**config.mk**
```make
export PLATFORM = asap7
export DESIGN_NAME = scene_render
export DESIGN_NICKNAME = d
export VERILOG_FILES = /design/src/rtl/scene_render.sv
export SDC_FILE = /design/constraint.sdc
export NUM_CORES = 1
export LEC_CHECK = 0
export BUFFER_PORTS_ARGS = -buffer_cell BUFx2_ASAP7_75t_R
export CORE_MARGIN = 1.2
export CORE_UTILIZATION = 35
export CORNER = WC
export DETAILED_ROUTE_END_ITERATION = 7
export PLACE_DENSITY_LB_ADDON = 0.3
export SLEW_MARGIN = 20
export SYNTH_ARGS = -nofsm -noshare
export SYNTH_HDL_FRONTEND = slang
export SYNTH_SLANG_ARGS = --single-unit
```
**constraint.sdc**
```tcl
# times in ps, capacitances in fF
create_clock -name clk -period 1070 [get_ports clk]
set_input_delay 107 -clock clk [delete_from_list [all_inputs] [get_ports clk]]
set_output_delay 107 -clock clk [all_outputs]
set_load 1 [all_outputs]
```
**src/rtl/scene_render.sv**
```systemverilog
// Sprite compositor: two player rectangles, a shuttle square and a fixed net drawn over the timing-generator raster.
// Latency: 2 cycles from hdata/vdata to rgb/de. pos_ready drops only in reset and in the commit cycle.
module scene_render #(
  parameter int WIDTH = 12,
  parameter int HSIZE = 800,
  parameter int VSIZE = 600,
  parameter bit HSPP  = 1'b1,
  parameter bit VSPP  = 1'b1,
  parameter int PW    = 32,
  parameter int PH    = 64,
  parameter int SS    = 8,
  parameter int NET_X = 396
) (
  input  logic             clk,
  input  logic             rst_n,
  input  logic [WIDTH-1:0] hdata,
  input  logic [WIDTH-1:0] vdata,
  input  logic             hsync_in,
  input  logic             vsync_in,
  input  logic             pos_valid,
  output logic             pos_ready,
  input  logic [1:0]       pos_id,
  input  logic [WIDTH-1:0] pos_x,
  input  logic [WIDTH-1:0] pos_y,
  output logic             frame_tick,
  output logic             hsync,
  output logic             vsync,
  output logic             de,
  output logic [7:0]       red,
  output logic [7:0]       green,
  output logic [7:0]       blue
);

  localparam int NET_W = 8;
  localparam int NET_Y = 400;

  // Index 0 = player0, 1 = player1, 2 = shuttle.
  localparam logic [2:0][WIDTH-1:0] RST_X = {WIDTH'(396), WIDTH'(668), WIDTH'(100)};
  localparam logic [2:0][WIDTH-1:0] RST_Y = {WIDTH'(200), WIDTH'(472), WIDTH'(472)};
  localparam logic [2:0][WIDTH:0]   OBJ_W = {(WIDTH+1)'(SS), (WIDTH+1)'(PW), (WIDTH+1)'(PW)};
  localparam logic [2:0][WIDTH:0]   OBJ_H = {(WIDTH+1)'(SS), (WIDTH+1)'(PH), (WIDTH+1)'(PH)};

  logic [2:0][WIDTH-1:0] pend_x, pend_y, act_x, act_y;
  logic                  commit;
  logic                  accept;

  assign commit    = (hdata == '0) && (vdata == WIDTH'(VSIZE));
  assign pos_ready = !rst_n && !commit;
  assign accept    = pos_valid && pos_ready;

  always_ff @(posedge clk) begin
    if (rst_n) begin
      pend_x     <= RST_X;
      pend_y     <= RST_Y;
      act_x      <= RST_X;
      act_y      <= RST_Y;
      frame_tick <= 1'b0;
    end else begin
      frame_tick <= commit;
      if (commit) begin
        act_x <= pend_x;
        act_y <= pend_y;
      end
      // Reserved id 3 is accepted but writes nothing.
      if (accept && pos_id != 2'd3) begin
        pend_x[pos_id] <= pos_x;
        pend_y[pos_id] <= pos_y;
      end
    end
  end

  // Stage 1: hit tests in WIDTH+1 bits so x+w never wraps back onto column 0.
  logic [WIDTH:0] h_ext, v_ext;
  logic [2:0]     hit_nxt;
  logic           net_nxt, vis_nxt;

  assign h_ext = {1'b0, hdata};
  assign v_ext = {1'b0, vdata};

  always_comb begin
    hit_nxt = '0;
    for (int i = 0; i < 3; i++) begin
      hit_nxt[i] = (h_ext >= {1'b0, act_x[i]}) && (h_ext < {1'b0, act_x[i]} + OBJ_W[i]) &&
                   (v_ext >= {1'b0, act_y[i]}) && (v_ext < {1'b0, act_y[i]} + OBJ_H[i]);
    end
  end

  assign net_nxt = (h_ext >= (WIDTH+1)'(NET_X)) && (h_ext < (WIDTH+1)'(NET_X + NET_W)) &&
                   (v_ext >= (WIDTH+1)'(NET_Y)) && (v_ext < (WIDTH+1)'(VSIZE));
  assign vis_nxt = (h_ext < (WIDTH+1)'(HSIZE)) && (v_ext < (WIDTH+1)'(VSIZE));

  logic [2:0] s1_hit;
  logic       s1_net, s1_vis, s1_hs, s1_vs;

  always_ff @(posedge clk) begin
    if (rst_n) begin
      s1_hit <= '0;
      s1_net <= 1'b0;
      s1_vis <= 1'b0;
      s1_hs  <= !HSPP;
      s1_vs  <= !VSPP;
    end else begin
      s1_hit <= hit_nxt;
      s1_net <= net_nxt;
      s1_vis <= vis_nxt;
      s1_hs  <= hsync_in;
      s1_vs  <= vsync_in;
    end
  end

  // Stage 2: priority colour select.
  logic [23:0] rgb_nxt;

  always_comb begin
    rgb_nxt = 24'h00A000;
    if (!s1_vis)        rgb_nxt = 24'h000000;
    else if (s1_hit[2]) rgb_nxt = 24'hFFFFFF;
    else if (s1_hit[0]) rgb_nxt = 24'hFF0000;
    else if (s1_hit[1]) rgb_nxt = 24'h0000FF;
    else if (s1_net)    rgb_nxt = 24'hC0C0C0;
  end

  always_ff @(posedge clk) begin
    if (rst_n) begin
      {red, green, blue} <= '0;
      de                 <= 1'b0;
      hsync              <= !HSPP;
      vsync              <= !VSPP;
    end else begin
      {red, green, blue} <= rgb_nxt;
      de                 <= s1_vis;
      hsync              <= s1_hs;
      vsync              <= s1_vs;
    end
  end

endmodule

```
==> metrics.cfg, run 1 <==
[yosys]
synthTopCellsByArea=DFFHQNx1 32%, NAND2x1 11%, OA211x2 9.2%, BUFx2 8.5%, AO21x1 6.2%
synth_cell_types=39
synth_warnings=1
syn_area_um2=149
ys_ff_latch=163
synthCells=1246
synth_top_cell_by_area=DFFHQNx1
synth.avg_cell_area_um2=0.120
syn_nets=1301
ys_seq_area_share_pct=31.9
synth_top_area_share_pct=31.9

[detailed_routing]
wl_per_cell_um=2.24
dr.pass1.iters=4
via_per_inst=7.39
vias=9645
drt_iter0_drc=322
drt-total-wl_um=2930
drc=0
antenna_left=0

[timing]
slew_violations=0
finClkSkew_ps=9.33
hold_viol_final=0
period_minus_slack_ps=648
setup_tns_ps=0
period_share_pct=60.6
slew_headroom_pct=36.7
setup_viol_count_final=0
hold-worst-slack_ps=31.3
fmax_mhz=1540
tightest_slew_ps=203
rsz0062_at_grt=no

[cells_and_area]
final_cell_area_um2=150
drive_gt1_share_pct=36.9
num_antenna_cells=0
nNetsFinal=1199
area_growth_pct=0.792

[grt]
grt_pass1_wl_um=4480
grt_max_degree=55
grt_pass1_vias=8393
globalRoute.busiestLayer=M2
grt_util_m4_pct=2.19
gr-total-overflow=0
grt_usage_pct=6.61
grt_use_m3_pct=11.1
globalRoutem2Util_pct=17.6

[worst_setup_path]
critical_path_class=in -> out
crit_start=hdata[3]
path_max_fanout=17
r2r-end=s1_hit[2]$_SDFF_PP0_
required_ps=963
end_kind=primary output
crit_end=pos_ready
rr_worst_depth=7
start_kind=input pin
timing.rr.start=act_x[32]$_SDFFE_PP1P_
r2r_slack_ps=514
arrival_ps=541

[power_and_ir_drop]
powerDensity_nw_per_um2=2090
leakage_uw=1.89
vdd_drop_max_v=0.000826

[placed_design]
dpl_cell_area_um2=144
gp_congestion=0.551
dp_hpwl_um=2130
port_buffers=83

[min_path]
min_path_type=in -> reg

[clock_network]
cts_made_buffers=17
clk_latency_ps=129
cts_root_buffer=BUFx4
clk_pin_slew_worst_paths_ps=25
htreeDepth=4
cts.sinks=163
cts_tree=done
clock_path_buffers=2
cts_setup_buffers=0

[status]
status=finished, final reports clean

[floorplan]
coreArea_um2=417
die_w_um=23.0
die_h_um=23.0
io-pin-count=84
dieArea_um2=531
start_util_pct=35.8
fp-row-count=75

[run]
max-cap-violations=0

-- cell usage after synthesis (all sizes together) --
| cell | n |
|---|---|
| BUF | 215 |
| NAND2 | 183 |
| DFFHQN | 163 |
| OA211 | 118 |
| AO21 | 106 |
| INV | 106 |
| OR2 | 44 |
| MAJ | 29 |
| AND2 | 28 |
| XOR2 | 28 |
| NOR2 | 27 |
| OR3 | 26 |
| OA21 | 22 |
| XNOR2 | 17 |
| OR4 | 15 |
| AO32 | 14 |
| AO221 | 13 |
| AOI21 | 13 |
| AO22 | 11 |
| AND3 | 10 |
| OR5 | 9 |
| OAI21 | 8 |
| AND4 | 6 |
| OA22 | 6 |
| AND5 | 5 |
| AOI22 | 5 |
| AOI211 | 4 |
| NAND3 | 3 |
| NOR3 | 3 |
| OA222 | 3 |
| AOI221 | 2 |
| OAI22 | 2 |
| AO33 | 1 |
| OA31 | 1 |
-- critical path, stage by stage --
cell	delay, ps
BUFx2	45
OR2x2	53
OR5x1	74
OR5x1	88
OR2x2	82
AND2x2	53
BUFx2	32
-- kinds of logic after synthesis --
kind of cell	after synthesis	synth area share, %
xor gates and xnor gates	45	4.84
DFF	163	31.9
and+or+nand+nor	359	21.9
buffers and inverters	321	14.3
AOI/OAI and AO/OA	329	24.5
adders and majority gates	29	2.55
-- stage by stage --
stage	worst slack (ps)	total power [uW]	util (%)	std cells
finish	422	313	36.1	1306
global route	406	322	36.1	1306
CTS	422	315	36.0	1304
detailed placement	360	184	34.5	1273
global placement	364	184	34.5	1273
floorplan	436	180	-	1246
-- placed cells by master, fill, tap and decap left out, drive strengths merged --
master	n
AND2	28
AND3	10
AND4	6
AND5	5
AO21	106
AO22	11
AO221	13
AO32	14
AO33	1
AOI21	13
AOI211	4
AOI22	5
AOI221	2
BUF	117
CKINVDC	4
DFFHQN	163
INV	110
MAJ	29
NAND2	183
NAND3	3
NOR2	27
NOR3	3
OA21	22
OA211	118
OA22	6
OA222	3
OA31	1
OAI21	8
OAI22	2
OR2	44
OR3	26
OR4	15
OR5	9
XNOR2	17
XOR2	28
-- area by class of cell --
cell class | count | area, um2
inverter | 106 | 4.67
tap | 150 | 4.37
multi-input combinational | 762 | 80.3
fill | 2023 | 266
clock inverter | 8 | 1.78
clock buffer | 23 | 4.65
sequential | 163 | 47.5
timing repair buffer | 94 | 6.98
-- power by group --
group	internal, uW	switching, uW	leakage, uW	total [uW]
clock network	75.3	59.2	0.112	135
logic	15.0	15.5	1.32	31.8
registers	145	1.71	0.455	147
total	235	76.4	1.89	313
-- metal layers --
metal | vias up | routed length (um) | part of all wire [%]
M2 | 5298 | 1420 | 48
M4 | 63 | 189 | 6.5
M6 | 0 | 0 | 0
M5 | 3 | 73 | 2.5
M7 | - | 0 | 0
M3 | 357 | 1250 | 43
M1 | 3924 | - | -
-- repair_timing --
item,4_1_cts,5_1_grt
hold buffers,0,2
endpoints found under the hold margin,0,2
resized for setup,0,0
-- state kept, by name, summed over array words and instances, names as in the netlist, 2 cells and up --
name,cells
pend_y,36
blue,2
green,4
red,2
pend_x,36
act_y,36
act_x,36
s1_hit,3
-- how the worst min path moves through the flow --
stage	startpoint	endpoint	depth (start not counted)
floorplan	s1_hs$_SDFF_PP0_	hsync$_SDFF_PP0_	1
finish	pos_y[9]	pend_y[33]$_SDFFE_PP0P_	2
global placement	s1_vs$_SDFF_PP0_	vsync$_SDFF_PP0_	1
detailed placement	s1_hs$_SDFF_PP0_	hsync$_SDFF_PP0_	1
global route	pos_x[9]	pend_x[33]$_SDFFE_PP0P_	2
CTS	hsync_in	s1_hs$_SDFF_PP0_	2
Note: power is estimated with default switching activity, not from simulation.
==> run 2, diff against run 1 <==
- clock period: 1070 -> 520 ps (I/O delays scaled with it)
==> run 2 against run 1 <==
Die area stayed put. Worst hold slack lost 16 ps. Setup slack worse by 390 ps. First-iteration DRC count down 14%.
==> metrics.cfg, run 2 (synthesis gave the netlist of run 1 again) <==
[min_path]
min_to=pend_x[21]$_SDFFE_PP1P_
min_path_type=in -> reg
hold_start=pos_x[9]
holdPathStages=4  ; +2

[worst_setup_path]
arrival_ps=592  ; +51 ps
path_max_fanout=9  ; -8
required_ps=623  ; -340 ps
crit_start=act_y[18]$_SDFFE_PP1P_
end_kind=flip-flop
timing.rr.start=act_y[18]$_SDFFE_PP1P_
r2r-end=s1_hit[1]$_SDFF_PP0_
rr_worst_depth=7  ; unchanged
start_kind=flip-flop
r2r_slack_ps=30  ; -484 ps
critical_path_class=reg -> reg

[placed_design]
gp_congestion=0.539  ; -2.3%
dp_hpwl_um=2220  ; +4.3%
placed_cells=1335  ; +4.9%
port_buffers=83  ; unchanged
dpl_cell_area_um2=149  ; +3.6%
preCtsSetupSlack_ps=6.48  ; -353 ps

[detailed_routing]
dr.pass1.iters=4  ; unchanged
drc=0  ; unchanged
wl_per_cell_um=2.10  ; -6.3%
via_per_inst=7.11  ; -3.7%
antenna_left=0  ; unchanged
drt_iter0_drc=276  ; -14%
drt-total-wl_um=2990  ; +1.9%
vias=10100  ; +4.7%

[cells_and_area]
num_antenna_cells=0  ; unchanged
final_cell_mix=191 x BUFx2, 183 x NAND2x1, 163 x DFFHQNx1
finalNonFillerCells=1420  ; +8.7%
final_common_cell=BUFx2
final_cell_area_um2=160  ; +6.7%
drive_gt1_share_pct=42.6  ; +5.7 points
area_growth_pct=7.53
nNetsFinal=1312  ; +9.4%

[timing]
tightest_slew_ps=193  ; -9.31 ps
slew_headroom_pct=39.6  ; +2.9 points
fmax_mhz=2040
period_share_pct=94.2
setup_ws_ps=30.1  ; -392 ps
period_minus_slack_ps=490
finClkSkew_ps=8.85  ; -0.488 ps
setup_viol_count_final=0  ; unchanged
hold_viol_final=0  ; unchanged
rsz0062_at_grt=no
hold-worst-slack_ps=15.5  ; -15.8 ps
slew_violations=0  ; unchanged
setup_tns_ps=0  ; unchanged

[floorplan]
die_h_um=23.0  ; unchanged
coreArea_um2=417  ; unchanged
start_util_pct=35.8  ; unchanged
fp-row-count=75  ; unchanged
io-pin-count=84  ; unchanged
die_w_um=23.0  ; unchanged
dieArea_um2=531  ; unchanged

[status]
status=finished, final reports clean

[clock_network]
cts_setup_buffers=0  ; unchanged
postCtsHoldBufs=53  ; +53
cts_tree=done
cts.repair.resized=0  ; unchanged
cts.sinks=163  ; unchanged
htreeDepth=4  ; unchanged
clk_latency_ps=130  ; about the same
cts_made_buffers=17  ; unchanged
clk_pin_slew_worst_paths_ps=28  ; +3 ps
cts_root_buffer=BUFx4
clock_path_buffers=2  ; unchanged

[run]
max-cap-violations=0  ; unchanged

[grt]
grt_usage_pct=6.73  ; +0.12 points
grt_pass1_wl_um=4630  ; +3.4%
grt_max_degree=63  ; +15%
grt_pass1_vias=8952  ; +6.7%
gr-total-overflow=0  ; unchanged

[power_and_ir_drop]
powerDensity_nw_per_um2=4050  ; +94%
leakage_uw=2.05  ; +8.7%
vdd_drop_max_v=0.00195  ; +140%

## run 2: cell types whose count changed in the layout (fill, tap and decap cells not counted), sizes merged
cell     previous run  this run
BUF               117       225
CKINVDC             4        10
## run 2: metal layers
layer	vias up	routed length [um]	GRT usage [%]
M6	0	0	0
M7	-	0	0
M4	51	192	1.91
M5	0	65	1.61
M1	4151	-	-
M2	5525	1440	17.9
M3	370	1290	11.6
## run 2: critical path: stages (launching register included)
cell and delay (ps):
DFFHQNx1 103, BUFx2 62, OR3x1 57, AO21x1 35
AO33x2 60, AO221x1 52, NAND3x1 25, AND5x1 67
## run 2: layout make-up
type                            count  area [um2]
Inverter                          106        4.67
Multi-Input combinational cell    762        80.3
Fill cell                        2061         256
Clock inverter                     14        3.81
Clock buffer                       18        3.81
Sequential cell                   163        47.5
Timing Repair Buffer              207        15.8
Tap cell                          150        4.37
## run 2: through the flow
step	util (%)	power, uW
finish	38.5	650
global route	38.5	669
CTS	38.5	654
detailed placement	35.7	379
global placement	35.7	379
floorplan	-	368
## run 2: where the power goes
| group | switching (uW) | total, uW | internal, uW |
|---|---|---|---|
| clock | 136 | 276 | 140 |
| combinational | 33.9 | 72.1 | 36.7 |
| sequential | 3.38 | 302 | 298 |
| total | 173 | 650 | 474 |
## run 2: worst max-delay path by stage
| stage | to | slack, ps |
|---|---|---|
| 6_report | s1_hit[1]$_SDFF_PP0_ | 30 |
| 4_1_cts | s1_hit[2]$_SDFF_PP0_ | 26 |
| 3_5_place_dp | act_y[28]$_SDFFE_PP0P_ | 6 |
| 2_1_floorplan | s1_hit[2]$_SDFF_PP0_ | 3 |
| 5_1_grt | s1_hit[1]$_SDFF_PP0_ | 16 |
| 3_3_place_gp | act_y[26]$_SDFFE_PP0P_ | 11 |
==> run 3, diff against run 2 <==
- CORE_MARGIN: 1.2 -> 1.5
- CORE_UTILIZATION: 35 -> 55
==> run 3 against run 2 <==
Fmax is 3.8% lower. Clock power is 4% lower. Critical endpoint is now pos_ready. Largest cell class unchanged. Sequential power hardly changed. Largest power group unchanged.
==> metrics.cfg, run 3 (synthesis gave the netlist of run 1 again) <==
[status]
status=finished, final reports clean

[worst_setup_path]
required_ps=468  ; -155 ps
start_kind=input pin
r2r-end=s1_hit[2]$_SDFF_PP0_
crit_start=hdata[2]
timing.rr.start=act_x[30]$_SDFFE_PP0P_
rr_worst_depth=7  ; unchanged
r2r_slack_ps=41  ; +10 ps
arrival_ps=457  ; -135 ps
end_kind=primary output
path_max_fanout=31  ; +22
critical_path_class=in -> out

[floorplan]
coreArea_um2=266  ; -36%
io-pin-count=84  ; unchanged
start_util_pct=56.1  ; +20 points
die_w_um=19.5  ; -16%
die_h_um=19.5  ; -16%
dieArea_um2=379  ; -29%
fp-row-count=60  ; -20%

[run]
max-cap-violations=0  ; unchanged

[grt]
gr-total-overflow=0  ; unchanged
grt_pass1_vias=9050  ; +1.1%
grt_usage_pct=8.80  ; +2.1 points
grt_pass1_wl_um=4460  ; -3.8%
grt_max_degree=53  ; -16%

[detailed_routing]
via_per_inst=7.44  ; +4.6%
vias=10300  ; +2.2%
dr.pass1.iters=4  ; unchanged
drt_iter0_drc=260  ; -5.8%
antenna_left=0  ; unchanged
drc=0  ; unchanged
drt-total-wl_um=2840  ; -5.0%
wl_per_cell_um=2.04  ; -2.8%

[clock_network]
cts_root_buffer=BUFx4
clk_pin_slew_worst_paths_ps=27  ; about the same
cts_setup_buffers=0  ; unchanged
clock_path_buffers=2  ; unchanged
clk_latency_ps=129  ; about the same
cts.sinks=163  ; unchanged
cts_tree=done
htreeDepth=4  ; unchanged
cts_made_buffers=17  ; unchanged

[timing]
period_minus_slack_ps=509  ; +19.1 ps
rsz0062_at_grt=no
slew_headroom_pct=34.3  ; -5.3 points
setup_tns_ps=0  ; unchanged
finClkSkew_ps=11.5  ; +2.67 ps
tightest_slew_ps=210  ; +16.8 ps
hold-worst-slack_ps=4.49  ; -11.0 ps
hold_viol_final=0  ; unchanged
period_share_pct=97.9  ; +3.7 points
slew_violations=0  ; unchanged
setup_viol_count_final=0  ; unchanged
fmax_mhz=1960  ; -3.8%

[cells_and_area]
fillCellCount=1382  ; -33%
finalNonFillerCells=1388  ; -2.3%
final_common_cell=BUFx2
drive_gt1_share_pct=42.5  ; -0.091 points
num_antenna_cells=0  ; unchanged
area_growth_pct=6.51
final_cell_mix=188 x BUFx2, 183 x NAND2x1, 163 x DFFHQNx1
nNetsFinal=1310  ; -0.15%

[min_path]
min_path_type=in -> reg
holdPathStages=3  ; -1
hold_start=pos_x[11]
min_to=pend_x[35]$_SDFFE_PP0P_

[placed_design]
placed_cells=1307  ; -2.1%
gp_congestion=0.550  ; +2.0%
port_buffers=83  ; unchanged
dp_hpwl_um=2060  ; -7.3%

[power_and_ir_drop]
powerDensity_nw_per_um2=4020  ; -0.92%
vdd_drop_max_v=0.00204  ; +4.9%
p_total_uw=638  ; -1.9%
leakage_uw=2.05  ; about the same

[run 3: what timing repair did]
action,in CTS,in global routing
hold buffers,36,13
resized for setup,0,0
endpoints found under the hold margin,76,26
[run 3: how the worst max path moves through the flow]
stage	depth (start not counted)	slack, ps	end
after global routing	8	2	pos_ready
after detailed placement	8	10	pos_ready
final	8	11	pos_ready
after floorplan	9	3	s1_hit[2]$_SDFF_PP0_
after global placement	8	13	pos_ready
after CTS	8	9	pos_ready
[run 3: area by class of cell]
| class | count | area [um2] | share of cell area [%] |
|---|---|---|---|
| Sequential cell | 163 | 47.5 | 29.9 |
| Clock buffer | 18 | 3.48 | 2.19 |
| Inverter | 106 | 4.67 | 2.94 |
| Multi-Input combinational cell | 762 | 80.3 | 50.6 |
| Clock inverter | 14 | 3.53 | 2.22 |
| Tap cell | 120 | 3.50 | 2.20 |
| Timing Repair Buffer | 205 | 15.8 | 9.95 |
[run 3: critical path, cell delays in order]
cell and delay, ps:
BUFx2 25, OR2x2 42, OR5x1 75, OR5x1 77
OR2x2 51, BUFx6f 53, AND2x2 46, BUFx2 31
[run 3: routing by layer]
layer	wire [um]	GRT usage [%]
M7	0	0
M6	0	0
M5	57	1.94
M4	249	2.00
M3	1280	15.7
M2	1250	23.5
[run 3: stage by stage]
step                util [%]  instance area, um2  worst slack, ps
floorplan                  -                 149             3.02
global placement        55.7                 148             12.5
detailed placement      55.7                 148             10.3
CTS                     59.4                 158             9.22
global route            59.7                 159             2.22
finish                  59.7                 159             11.0
[run 3: power breakdown]
group	leakage, uW	switching [uW]	internal (uW)	total [uW]
sequential	0.455	3.45	298	302
combinational	1.49	33.5	36.3	71.3
clock	0.105	137	128	265
total	2.05	174	462	638
